File: src/rtl/vencoder_pkg.sv
// vencoder_pkg: shared types, generator presets and parity helper for the convolutional encoder
package vencoder_pkg;

    typedef enum logic [1:0] {IDLE, SER, FLUSH} state_t;

    localparam logic [5:0]  G_K3 = {3'b101, 3'b111};
    localparam logic [13:0] G_K7 = {7'o133, 7'o171};

    function automatic logic parity(input logic [8:0] v);
        return ^v;
    endfunction

endpackage

File: src/rtl/vencoder_ser.sv
// vencoder_ser: N-bit parallel-load serialiser, LSB first, with last-bit flag
module vencoder_ser #(
    parameter int N = 2
) (
    input  logic         Clock,
    input  logic         reset,
    input  logic         load,
    input  logic [N-1:0] data,
    output logic         out_bit,
    output logic         out_valid,
    output logic         last_bit
);

    localparam int CW = $clog2(N);

    logic [N-1:0]  sh;
    logic [CW-1:0] cnt;

    assign out_bit  = sh[0];
    assign last_bit = out_valid && (cnt == CW'(N-1));

    // load a codeword, shift it out one bit per cycle, clear the line when done
    always_ff @(posedge Clock or posedge reset) begin
        if (reset) begin
            sh        <= '0;
            cnt       <= '0;
            out_valid <= 1'b0;
        end else if (load) begin
            sh        <= data;
            cnt       <= '0;
            out_valid <= 1'b1;
        end else if (last_bit) begin
            sh        <= '0;
            cnt       <= '0;
            out_valid <= 1'b0;
        end else if (out_valid) begin
            sh        <= sh >> 1;
            cnt       <= cnt + 1'b1;
        end
    end

endmodule

File: src/rtl/vencoder_n.sv
// vencoder_n: rate-1/N convolutional encoder with serial output and optional zero-tail flush
module vencoder_n
    import vencoder_pkg::*;
#(
    parameter int             K       = 3,
    parameter int             N       = 2,
    parameter logic [N*K-1:0] GEN     = 6'b101_111,
    parameter int             TAIL_EN = 1
) (
    input  logic Clock,
    input  logic reset,
    input  logic in_valid,
    input  logic in_bit,
    input  logic in_last,
    output logic in_ready,
    output logic out_bit,
    output logic out_valid,
    output logic busy
);

    if (K < 2 || K > 9 || N < 2 || N > 8) begin : g_bad_size
        $error("vencoder_n: K must be 2..9 and N must be 2..8");
    end

    state_t       state, state_n;
    logic [K-2:0] sr;
    logic [3:0]   tail_cnt;
    logic [K-1:0] w;
    logic [N-1:0] code;
    logic         accept, flush_load, load, din, last_bit;

    assign in_ready   = !reset && (tail_cnt == 4'd0) && (state != FLUSH) && (!out_valid || last_bit);
    assign accept     = in_valid && in_ready;
    assign flush_load = (tail_cnt != 4'd0) && (!out_valid || last_bit);
    assign load       = accept || flush_load;
    assign din        = accept ? in_bit : 1'b0;
    assign w          = {din, sr};
    assign busy       = state != IDLE;

    for (genvar j = 0; j < N; j++) begin : g_code
        if (GEN[j*K +: K] == '0) begin : g_zero_gen
            $error("vencoder_n: generator polynomial is all zero");
        end
        assign code[j] = parity(9'(GEN[j*K +: K] & w));
    end

    // next state: a new bit keeps serialising, a pending tail flushes, otherwise drain to idle
    always_comb begin
        state_n = state;
        if (accept)
            state_n = SER;
        else if (flush_load)
            state_n = FLUSH;
        else if (last_bit)
            state_n = IDLE;
    end

    // state register, shift register of past inputs and remaining tail length
    always_ff @(posedge Clock or posedge reset) begin
        if (reset) begin
            state    <= IDLE;
            sr       <= '0;
            tail_cnt <= '0;
        end else begin
            state <= state_n;
            if (load)
                sr <= w[K-1:1];
            if (accept && in_last && (TAIL_EN != 0))
                tail_cnt <= 4'(K-1);
            else if (flush_load)
                tail_cnt <= tail_cnt - 4'd1;
        end
    end

    vencoder_ser #(.N(N)) u_ser (
        .Clock     (Clock),
        .reset     (reset),
        .load      (load),
        .data      (code),
        .out_bit   (out_bit),
        .out_valid (out_valid),
        .last_bit  (last_bit)
    );

endmodule
File: config.mk
export PLATFORM = ihp-sg13g2
export DESIGN_NAME = vencoder_n
export DESIGN_NICKNAME = d
export VERILOG_FILES = /design/src/rtl/vencoder_pkg.sv /design/src/rtl/vencoder_ser.sv /design/src/rtl/vencoder_n.sv
export SDC_FILE = /design/constraint.sdc
export NUM_CORES = 1
export LEC_CHECK = 0
export BUFFER_PORTS_ARGS = -buffer_cell sg13g2_buf_4
export CAP_MARGIN = 20
export CORE_AREA = 18 18 81 84
export DETAILED_ROUTE_END_ITERATION = 16
export DIE_AREA = 0 0 99 102
export PLACE_DENSITY = 0.47
export SETUP_SLACK_MARGIN = 0.05
export SKIP_LAST_GASP = 1
export SYNTH_ARGS = -nofsm -noshare
export SYNTH_HDL_FRONTEND = slang
export SYNTH_HIERARCHICAL = 1
export SYNTH_SLANG_ARGS = --single-unit
File: constraint.sdc
create_clock -name Clock -period 1.05 [get_ports Clock]
set_input_delay 0.21 -clock Clock [delete_from_list [all_inputs] [get_ports Clock]]
set_output_delay 0.21 -clock Clock [all_outputs]
set_load 0.02 [all_outputs]
[Yosys cells after proc, flatten, opt, wreduce, memory -nomap -nowiden]
Cells that the tools add are included.
Operators by class
  equality and inequality tests: 1
  multiplexer cells: 14
  $add $sub $neg: 2
  reductions and logical operators: 20
Operators with widths (number)
  9-bit XOR reduction: 2
  2-bit 2-to-1 mux: 6
  4-bit 2-to-1 mux: 2
  1-bit logical AND: 7
  1-bit 2-to-1 mux: 6
  2-bit nonzero test: 3
  3-bit nonzero test: 2
  4-bit zero test: 1
  4-bit nonzero test: 1
  4-bit by 1-bit subtractor with 4-bit output (second input constant): 1
  1-bit zero test: 2
  1-bit logical OR: 2
  2-bit inequality test (second input constant): 1
  1-bit adder (second input constant): 1
Word-level totals
  logic and storage cells: 43
  bits of input ports: 5
  flip-flop bits (word level): 12
  output and inout bits: 4

[Longest topological paths before layout]
Gate-level depths: netlist (run 1).
  depth after elaboration: 8
  depth in mapped cells: 7
  mapped depth without buffers: 7

[Cells and area by module]
Netlist (run 1), hierarchy kept.
Modules (own cells, without submodules)
  vencoder_n: area an instance 820.1 µm², cells each 48, sequential area each 391.9 µm², times used 1
  vencoder_ser: area an instance 313.9 µm², cells each 17, sequential area each 196.0 µm², times used 1

[Least setup slack after synthesis (run 1)]
Ideal clock, no wire load.
  kind: reg-to-reg
  start: register u_ser.out_valid
  end: register sr[0]
  path buffers: 0
  library setup time: 122 ps
  clock period less this slack: 1212 ps
  stages on the path, launching flop included: 6
  slack: -162 ps
  data required time: 928 ps
  data arrival time: 1090 ps
  path through: dfrbpq_1 and2_1 nor2b_2 or4_1 o21ai_1 mux2_1
Between the ends
  word-level cells in the longest chain between the ends: 5
  elaborated cells between the ends (all ways): 7
  classes of those cells: 7 x reduce/logical
RTL lines
  start, declared: line vencoder_ser.sv:10  | output logic out_valid,
  start signal, assigned: line vencoder_ser.sv:27  | out_valid <= 1'b0;
  start signal, assigned: line vencoder_ser.sv:31  | out_valid <= 1'b1;
  start signal, assigned: line vencoder_ser.sv:35  | out_valid <= 1'b0;
  1-bit logical AND (*): line vencoder_ser.sv:20  | assign last_bit = out_valid && (cnt == CW'(N-1));
  via last_bit: line vencoder_n.sv:30  | logic accept, flush_load, load, din, last_bit;
  1-bit logical OR (*): line vencoder_n.sv:32, vencoder_n.sv:34
  1-bit logical AND: line vencoder_n.sv:32  | assign in_ready = !reset && (tail_cnt == 4'd0) && (state != FLUSH) && (!out_valid || last_bit);
  1-bit logical AND: line vencoder_n.sv:33  | assign accept = in_valid && in_ready;
  1-bit logical OR (*): line vencoder_n.sv:35  | assign load = accept || flush_load;
  via load: line vencoder_n.sv:30
  end signal, assigned: line vencoder_n.sv:67  | sr <= w[K-1:1];
  end, declared: line vencoder_n.sv:26  | logic [K-2:0] sr;
The timed path passes the listed nets; every way through them passes the cells marked *.
A chain may end at the register's enable or synchronous reset.

[Final worst setup path (run 1)]
Ends and elaborated chain as after synthesis.

==> out/metrics.cfg, run 1 <==
[outcome]
status = finished with violations
failed_checks = setup timing

[global_routing]
grt_pass1_vias = 538
grt_overflow = 0
grt_usage = 0.02858
grt_max_degree = 9
grt_pass1_wl_mm = 3.132
antenna_found_initial = 0

[logic_synthesis]
synth_ff_type = dfrbpq_1
ys_seq_area_frac = 0.5184
ys_top_cells_by_count = dfrbpq_1, nand2b_1, nor2_1, inv_1, o21ai_1
synth_mux_area_frac = 0.03200
ys_warn_count = 4
syn_inst = 65
yosysTopAreaCell = dfrbpq_1
ys_ff_latch = 12
synth_nets = 70
synthSimpleGateAreaFrac = 0.3040
synth_comb_area_leader = simple AND/OR/NAND/NOR gates
syn_area_per_cell_um2 = 17.45
yosysMostFrequentCell = dfrbpq_1
synth_xor_area_frac = 0.03840
synth_area_um2 = 1134
synth.distinct_cells = 26
yosys-top-cells-area = dfrbpq_1, nand2b_1, nor2_1
synth-compound-area-share = 0.08314
synthDominantCellAreaShare = 0.5184

[critical_path]
critPathLaunch = u_ser/out_valid$_DFFE_PP0P_
criticalPathCategory = flip-flop to flip-flop
cp.arrival_ps = 1160
start_kind = flip-flop
endpoint = sr[0]$_DFFE_PP0P_
r2r_slack_ps = -50
r2r_cells = 7
r2r-end = sr[0]$_DFFE_PP0P_
crit_fanout = 7
worstPathRequired_ps = 1110
r2r-start = u_ser/out_valid$_DFFE_PP0P_
end_kind = flip-flop

[cts]
cts_tree = done
insertion_delay_ps = 170
clk_pin_slew_ps = 70
h-tree-depth = 1
clockBufferDepth = 2
ctsRootBufferMaster = buf_2
numCtsBuffers = 3
cts.sinks = 12

[placement]
place_area_um2 = 1363
place_hpwl_mm = 1.510
gp_congestion = 0.4572
numPortBuffers = 8

[floorplan]
well_tap_count = 0
chipHeight_um = 102
rows = 17
core-area_um2 = 4010
die_x_um = 99
start_util = 0.2828
die_area_um2 = 10100
top_level_ports = 9

[power_and_ir_drop]
p_int_mw = 1.392
leakagePower_nw = 165.7
sequentialPowerShare = 0.484
ir_worst_vdd_v = 0.01227
power.share.clock = 0.083
swShare = 0.2871
power_frac_comb = 0.433
switching_power_uw = 560.3
powerDensity_nw_per_um2 = 1340
p_total_mw = 1.952

[finish]
antenna_cells = 0
nets = 103
area.growth.synth_to_final_pct = 28.48
drive_above_1_share = 0.2474
final_cell_area_um2 = 1457
n_fill_cell = 265

[drt]
viasPerCell = 5.753
wire_per_inst_um = 20.28
drt_iter0_drc = 27
drtAntennaViolNets = 0
via_count = 558
drt-metal2-wl_um = 980
first_pass_iters = 4
dr_wl_metal4_um = 11
drcViolationCount = 0
dr_wl_metal3_um = 969
routed_wl_mm = 1.967

[sta]
tightestPinTransition_ps = 258.4
fin_crit_ps = 1100
rsz0062_at_grt = yes
tns_ps = -174.8
fin_crit_sh = 1.048
slew_headroom = 0.8969
fmax_mhz = 908.8
fin_worst_skew_ps = 5.244
setup_viol = 4
hold_viol = 0
drv_fanout = 0
setup_ws_ps = -50.30
hold-worst-slack_ps = 222.2
slew_violations = 0

[min_path]
hold_class = input port to flip-flop

[job]
cap_viol_max_count = 0

[cell usage in the layout (no fill, tap or decap), drive strengths merged, types with 2 or more instances in the layout]
| cell | synthesis | routed |
|---|---|---|
| nand3 | 2 | 2 |
| nand3b | 2 | 2 |
| or2 | 3 | 3 |
| nor2b | 3 | 3 |
| mux2 | 2 | 2 |
| a22oi | 2 | 2 |
| nand2b | 6 | 6 |
| inv | 5 | 5 |
| xnor2 | 3 | 3 |
| o21ai | 4 | 4 |
| buf | 0 | 32 |
| dfrbpq | 12 | 12 |
| nand2 | 2 | 2 |
| nor4 | 3 | 3 |
| nor2 | 6 | 6 |
| and2 | 2 | 2 |
[power by group through the flow]
| stage | combinational, mW | clock [mW] | sequential (mW) |
|---|---|---|---|
| detailed placement | 0.773 | 0 | 0.958 |
| floorplan | 0.460 | 0 | 0.978 |
| global placement | 0.773 | 0 | 0.956 |
| finish | 0.846 | 0.161 | 0.945 |
| CTS | 0.833 | 0.165 | 0.947 |
| global route | 0.933 | 0.190 | 0.959 |
[final cells by class]
cell class,count,area [µm²],share of cell area
Clock buffer,4,34.47,0.02366
Inverter,5,27.22,0.01868
Multi-Input combinational cell,48,528.0,0.3624
Sequential cell,12,589.7,0.4047
Timing Repair Buffer,28,277.6,0.1905
[worst max-delay path, stage by stage, from the launching register on]
cell and delay (ps):
dfrbpq_2 210, and2_2 110, nor2b_2 40, buf_2 80, or4_1 170, o21ai_1 90
buf_2 130, mux2_1 160
[routing by layer]
metal,vias up,part of all wire,global-route usage
Metal1,300,-,-
Metal2,247,0.50,0.06159
Metal3,9,0.49,0.05314
Metal4,2,0.0056,0
Metal5,-,0.0025,0
[repair_timing]
item | in CTS | in global routing
endpoints found under the hold margin | 0 | 0
resized for setup | 5 | 2
endpoints found under the setup margin | 8 | 11
cloned | 0 | 0
hold buffers | 0 | 0
pin swaps | 3 | 5
setup buffers | 4 | 2
[sequential cells by signal (all words and copies together) (netlist names)]
register and flops:
tail_cnt 4, sr 2, state 2, u_ser/sh 2, u_ser/cnt 1, u_ser/out_valid 1
[worst min-delay path by stage]
stage,endpoint,start,slack [ps],cells past startpoint
final,tail_cnt[1]$_DFFE_PP0P_,in_last,220,2
after global routing,tail_cnt[1]$_DFFE_PP0P_,in_last,200,2
after CTS,tail_cnt[1]$_DFFE_PP0P_,in_last,220,2
after detailed placement,u_ser/sh[1]$_DFFE_PP0P_,u_ser/sh[1]$_DFFE_PP0P_,300,2
after global placement,u_ser/sh[1]$_DFFE_PP0P_,u_ser/sh[1]$_DFFE_PP0P_,300,2
after floorplan,u_ser/sh[1]$_DFFE_PP0P_,u_ser/sh[1]$_DFFE_PP0P_,280,2
[cell families after synthesis]
logic type | after synthesis
XOR/XNOR | 3
AND/OR/NAND/NOR | 34
multiplexers | 2
flip-flops | 12
buffers and inverters | 5
AO/OA/AOI/OAI | 9
[metrics by stage]
step,std cells,utilization,worst slack [ps]
5_1_grt,97,0.3633,-113.2
4_1_cts,96,0.3602,-116.7
3_3_place_gp,88,0.3398,-0.8130
3_5_place_dp,88,0.3398,-7.258
2_1_floorplan,65,-,-90.25
6_report,97,0.3633,-50.30
Power figures use the tool's default switching activity.
==> run 2: changes to the inputs <==
--- a/config.mk
+++ b/config.mk
@@ -10,7 +10,7 @@
 export CORE_AREA = 18 18 81 84
 export DETAILED_ROUTE_END_ITERATION = 16
 export DIE_AREA = 0 0 99 102
-export PLACE_DENSITY = 0.47
+export PLACE_DENSITY = 0.5
 export SETUP_SLACK_MARGIN = 0.05
 export SKIP_LAST_GASP = 1
 export SYNTH_ARGS = -nofsm -noshare
==> run 2 against run 1 <==
Compared with the run above: power decreased by 0.55%; sequential power is essentially flat; the run still ends with setup timing unresolved; largest power group unchanged; fmax shrank 1.3%; clock skew up 1.1 ps.
==> out/metrics.cfg, run 2 (synthesis gave the netlist of run 1 again) <==
[sta]
tightestPinTransition_ps = 242.4  ; -16.05 ps
fin_crit_ps = 1115  ; +14.24 ps
slew_violations = 0  ; unchanged
fin_crit_sh = 1.061  ; +0.01357
fin_worst_skew_ps = 6.306  ; +1.062 ps
rsz0062_at_grt = yes
setup_ws_ps = -64.54  ; -14.24 ps
drv_fanout = 0  ; unchanged
slew_headroom = 0.9033  ; +0.006402
setup_viol = 6  ; +2
hold_viol = 0  ; unchanged
fmax_mhz = 897.2  ; -1.3%

[critical_path]
criticalPathCategory = flip-flop to primary output
worstPathCellList = and2_1 -> nor2b_2 -> nor4_2 -> and3_1 -> buf_8
endpoint = in_ready
critPathTopFamily = simple AND/OR/NAND/NOR gates
r2r_cells = 9  ; +2
worstPathRequired_ps = 840  ; -270 ps
r2r_slack_ps = -60  ; about the same
r2r-end = u_ser/cnt$_DFFE_PP0P_
slowest_delay_ps = 210  ; about the same
end_kind = primary output
path_depth = 5  ; -2
critPathLaunch = u_ser/out_valid$_DFFE_PP0P_
start_kind = flip-flop
r2r-start = u_ser/out_valid$_DFFE_PP0P_
path_buf_inv = 1  ; -1
cp.arrival_ps = 900  ; -260 ps
crit_slowest_cell = dfrbpq_2
crit_fanout = 3  ; -4

[min_path]
hold_class = input port to flip-flop

[cts]
numCtsBuffers = 3  ; unchanged
clockBufferDepth = 2  ; unchanged
insertion_delay_ps = 170  ; about the same
clk_pin_slew_ps = 70  ; about the same
ctsRootBufferMaster = buf_2
cts.sinks = 12  ; unchanged
cts_hold_buf = 0  ; unchanged
h-tree-depth = 1  ; unchanged
cts_tree = done

[global_routing]
grt_pass1_wl_mm = 3.204  ; +2.3%
antenna_found_initial = 0  ; unchanged
grt_usage = 0.03014  ; +0.001564
grt_pass1_vias = 572  ; +6.3%
grt_overflow = 0  ; unchanged
grt_max_degree = 9  ; unchanged

[drt]
via_count = 540  ; -3.2%
drt_iter0_drc = 22  ; -19%
wire_per_inst_um = 19.93  ; -1.7%
drcViolationCount = 0  ; unchanged
drtAntennaViolNets = 0  ; unchanged
first_pass_iters = 4  ; unchanged
routed_wl_mm = 1.873  ; -4.8%
viasPerCell = 5.745  ; -0.14%

[finish]
final_common_cell = buf_1
nets = 100  ; -2.9%
antenna_cells = 0  ; unchanged
drive_above_1_share = 0.2340  ; -0.01338
n_fill_cell = 267  ; +0.75%
largest_reg_flops = 4  ; unchanged
final_cell_mix = buf_1, dfrbpq_1, buf_4, nand2b_1, buf_2
top_register = tail_cnt
area.growth.synth_to_final_pct = 26.08

[power_and_ir_drop]
p_total_mw = 1.941  ; -0.55%
leakagePower_nw = 167.2  ; +0.90%
ir_worst_vdd_v = 0.008403  ; -32%
powerDensity_nw_per_um2 = 1358  ; +1.3%

[outcome]
failed_checks = setup timing
status = finished with violations

[job]
cap_viol_max_count = 0  ; unchanged

[floorplan]
rows = 17  ; unchanged
die_x_um = 99  ; unchanged
chipHeight_um = 102  ; unchanged
core-area_um2 = 4010  ; unchanged
top_level_ports = 9  ; unchanged
well_tap_count = 0  ; unchanged
start_util = 0.2828  ; unchanged
die_area_um2 = 10100  ; unchanged

[placement]
pre_cts_slack_ps = -13.81  ; -6.551 ps
numPortBuffers = 8  ; unchanged
place_hpwl_mm = 1.412  ; -6.4%
gp_congestion = 0.4590  ; +0.39%

## run 2: per-layer routing
layer   share of wire  track usage  wire (µm)
Metal5              0            0          0
Metal2           0.57      0.07193       1062
Metal4          0.022            0         41
Metal3           0.41      0.05054        770
## run 2: cell type report
type | count | area (µm²) | share of cell area
Clock buffer | 4 | 34.47 | 0.02411
Sequential cell | 12 | 591.5 | 0.4137
Inverter | 5 | 27.22 | 0.01904
Timing Repair Buffer | 25 | 254.0 | 0.1777
Multi-Input combinational cell | 48 | 522.5 | 0.3655
## run 2: metrics by stage
stage                 util  std cells  setup TNS (ps)  hold WS, ps  instance area (µm²)
floorplan                -         65          -213.1        279.0                 1136
global placement    0.3290         82          -11.35        293.2                 1319
detailed placement  0.3290         82          -13.81        303.2                 1319
CTS                 0.3507         92          -357.3        212.6                 1406
global route        0.3566         94          -855.7        198.4                 1430
finish              0.3566         94          -261.7        217.5                 1430
## run 2: where the power goes
group          switching [mW]  internal [mW]  total [mW]
Clock                  0.0906         0.0677       0.158
Combinational           0.374          0.463       0.837
Sequential             0.0853          0.860       0.945
## run 2: worst min path at each step
stage | start | to | slack (ps) | cells past startpoint
6_report | in_last | tail_cnt[1]$_DFFE_PP0P_ | 220 | 2
5_1_grt | in_last | tail_cnt[1]$_DFFE_PP0P_ | 200 | 2
4_1_cts | in_last | tail_cnt[1]$_DFFE_PP0P_ | 210 | 2
3_5_place_dp | u_ser/sh[1]$_DFFE_PP0P_ | u_ser/sh[1]$_DFFE_PP0P_ | 300 | 2
3_3_place_gp | u_ser/sh[1]$_DFFE_PP0P_ | u_ser/sh[1]$_DFFE_PP0P_ | 290 | 2
2_1_floorplan | u_ser/sh[1]$_DFFE_PP0P_ | u_ser/sh[1]$_DFFE_PP0P_ | 280 | 2
## run 2: repair_timing
action,CTS,global route
pin swaps,2,3
setup endpoints to repair,4,11
setup buffers,6,2
gates resized for setup,1,4
==> run 3: changes to the inputs <==
--- a/config.mk
+++ b/config.mk
@@ -7,9 +7,9 @@
 export LEC_CHECK = 0
 export BUFFER_PORTS_ARGS = -buffer_cell sg13g2_buf_4
 export CAP_MARGIN = 20
-export CORE_AREA = 18 18 81 84
+export CORE_AREA = 17 17 80 83
 export DETAILED_ROUTE_END_ITERATION = 16
-export DIE_AREA = 0 0 99 102
+export DIE_AREA = 0 0 97 100
 export PLACE_DENSITY = 0.5
 export SETUP_SLACK_MARGIN = 0.05
 export SKIP_LAST_GASP = 1
==> run 3 against run 2 <==
Compared with the run above: the flow still finishes with violations (setup timing); via count is 3.0% higher; fmax decreased by 4.7%; critical path depth grew 4; first-iteration DRC count is 41% higher; count of clock-buffer cells in the layout unchanged; die area shrank 3.9%; clock skew fell by 5.5 ps; core utilization is 4.4 points higher; non-clock buffer count increased by 7.
==> out/metrics.cfg, run 3 (synthesis gave the netlist of run 1 again) <==
[outcome]
status = finished with violations
failed_checks = setup timing

[sta]
fin_worst_skew_ps = 0.8245  ; -5.481 ps
setup_ws_ps = -118.9  ; -54.39 ps
fin_crit_ps = 1169  ; +54.39 ps
slew_headroom = 0.9085  ; +0.005202
hold-worst-slack_ps = 220.9  ; +3.390 ps
drv_fanout = 0  ; unchanged
fin_crit_sh = 1.113  ; +0.05180
hold_viol = 0  ; unchanged
setup_viol = 8  ; +2
rsz0062_at_grt = yes
tightestPinTransition_ps = 229.3  ; -13.04 ps
slew_violations = 0  ; unchanged
fmax_mhz = 855.5  ; -4.7%

[min_path]
min_to = tail_cnt[1]$_DFFE_PP0P_
hold_path_depth = 2  ; unchanged
hold_class = input port to flip-flop
min_from = in_last

[cts]
cts.sinks = 12  ; unchanged
h-tree-depth = 1  ; unchanged
insertion_delay_ps = 170  ; about the same
clk_pin_slew_ps = 80  ; about the same
numCtsBuffers = 3  ; unchanged
cts_tree = done
clockBufferDepth = 2  ; unchanged
ctsRootBufferMaster = buf_2
cts_hold_buf = 0  ; unchanged

[power_and_ir_drop]
powerDensity_nw_per_um2 = 1363  ; +0.41%
ir_worst_vdd_v = 0.006389  ; -24%
leakagePower_nw = 148.7  ; -11%

[critical_path]
r2r-end = u_ser/sh[1]$_DFFE_PP0P_
start_kind = flip-flop
crit_fanout = 6  ; +3
end_kind = flip-flop
criticalPathCategory = flip-flop to flip-flop
worstPathRequired_ps = 1120  ; +280 ps
r2r_cells = 9  ; unchanged
cp.arrival_ps = 1240  ; +340 ps
r2r-start = u_ser/out_valid$_DFFE_PP0P_
r2r_slack_ps = -120  ; -50 ps

[finish]
antenna_cells = 0  ; unchanged
ff_latch_area_um2 = 589.7  ; -0.31%
multi_input_area_um2 = 537.1  ; +2.8%
area.growth.synth_to_final_pct = 33.44
largest_reg_flops = 4  ; unchanged
final_cell_mix = buf_1, dfrbpq_1, buf_2, buf_4, nand2b_1
n_fill_cell = 243  ; -9.0%
stdcell_count = 101  ; +7.4%
final_common_cell = buf_1
drive_above_1_share = 0.2673  ; +0.03328
nets = 107  ; +7.0%
top_register = tail_cnt

[floorplan]
chipHeight_um = 100  ; -2.0%
top_level_ports = 9  ; unchanged
rows = 16  ; -1
core-area_um2 = 3774  ; -5.9%
start_util = 0.3005  ; +0.01768
die_area_um2 = 9700  ; -3.9%
well_tap_count = 0  ; unchanged
die_x_um = 97  ; -2.0%

[placement]
gp_congestion = 0.4523  ; -1.5%
numPlacedInstances = 88  ; +7.3%
place_hpwl_mm = 1.470  ; +4.1%
numPortBuffers = 8  ; unchanged

[job]
cap_viol_max_count = 0  ; unchanged

[global_routing]
grt_usage = 0.03142  ; +0.001282
antenna_found_initial = 0  ; unchanged
grt_overflow = 0  ; unchanged
grt_max_degree = 9  ; unchanged
grt_pass1_wl_mm = 3.218  ; +0.44%
grt_pass1_vias = 581  ; +1.6%

[drt]
viasPerCell = 5.505  ; -4.2%
drt-metal2-wl_um = 991  ; -6.7%
drcViolationCount = 0  ; unchanged
first_pass_iters = 4  ; unchanged
drtAntennaViolNets = 0  ; unchanged
dr_wl_metal4_um = 5  ; -88%
wire_per_inst_um = 19.23  ; -3.5%
dr_wl_metal3_um = 945  ; +23%
top_layer = Metal4
via_count = 556  ; +3.0%
routed_wl_mm = 1.942  ; +3.7%
drt_iter0_drc = 31  ; +41%

run 3: cell count changes in the layout (fill, tap and decap cells not counted), sizes merged:
cell | before | now
buf | 29 | 36
run 3: critical path, stage by stage, from the launching register on:
cell,delay [ps]
dfrbpq_2,210
and2_1,110
nor2b_2,50
buf_2,80
or4_1,220
o21ai_1,130
buf_2,140
nor2_2,40
a22oi_1,70
inv_1,40
run 3: cell type report:
cell class | instances | share of cell area
flip-flops and latches | 12 | 0.3897
multi-input cells | 48 | 0.3549
repair buffers | 32 | 0.2146
clock buffers | 4 | 0.02278
inverters | 5 | 0.01799
run 3: how the worst max path moves through the flow:
stage,cells past startpoint,slack [ps],end,from
5_1_grt,9,-170,u_ser/sh[1]$_DFFE_PP0P_,u_ser/out_valid$_DFFE_PP0P_
3_5_place_dp,7,-5,u_ser/sh[1]$_DFFE_PP0P_,reset
4_1_cts,5,-140,in_ready,u_ser/out_valid$_DFFE_PP0P_
6_report,9,-120,u_ser/sh[1]$_DFFE_PP0P_,u_ser/out_valid$_DFFE_PP0P_
2_1_floorplan,5,-90,sr[0]$_DFFE_PP0P_,u_ser/out_valid$_DFFE_PP0P_
3_3_place_gp,7,-3,u_ser/sh[1]$_DFFE_PP0P_,reset
run 3: metal layers:
metal,vias to the layer above,track usage
Metal4,0,0
Metal3,5,0.05659
Metal5,-,0
Metal2,244,0.07086
Metal1,307,-
run 3: per-stage QoR:
| stage | setup slack, ps | instance area [µm²] | util | power (mW) | setup TNS [ps] |
|---|---|---|---|---|---|
| after floorplan | -90.25 | 1136 | - | 1.438 | -213.1 |
| after detailed placement | -4.644 | 1364 | 0.3615 | 1.731 | -4.644 |
| final | -118.9 | 1513 | 0.4010 | 2.063 | -618.6 |
| after global routing | -170.3 | 1513 | 0.4010 | 2.192 | -1179 |
| after CTS | -137.5 | 1468 | 0.3889 | 1.981 | -722.8 |
| after global placement | -3.327 | 1364 | 0.3615 | 1.728 | -3.327 |
run 3: what timing repair did:
item	4_1_cts	5_1_grt
gates cloned	0	0
resized for setup	4	6
hold endpoints to repair	0	0
pin swaps	4	8
endpoints found under the setup margin	6	12
setup buffers	8	3
run 3: power breakdown:
part	internal [mW]	switching (mW)
registers	0.855	0.0857
clock network	0.0681	0.103
logic	0.541	0.410
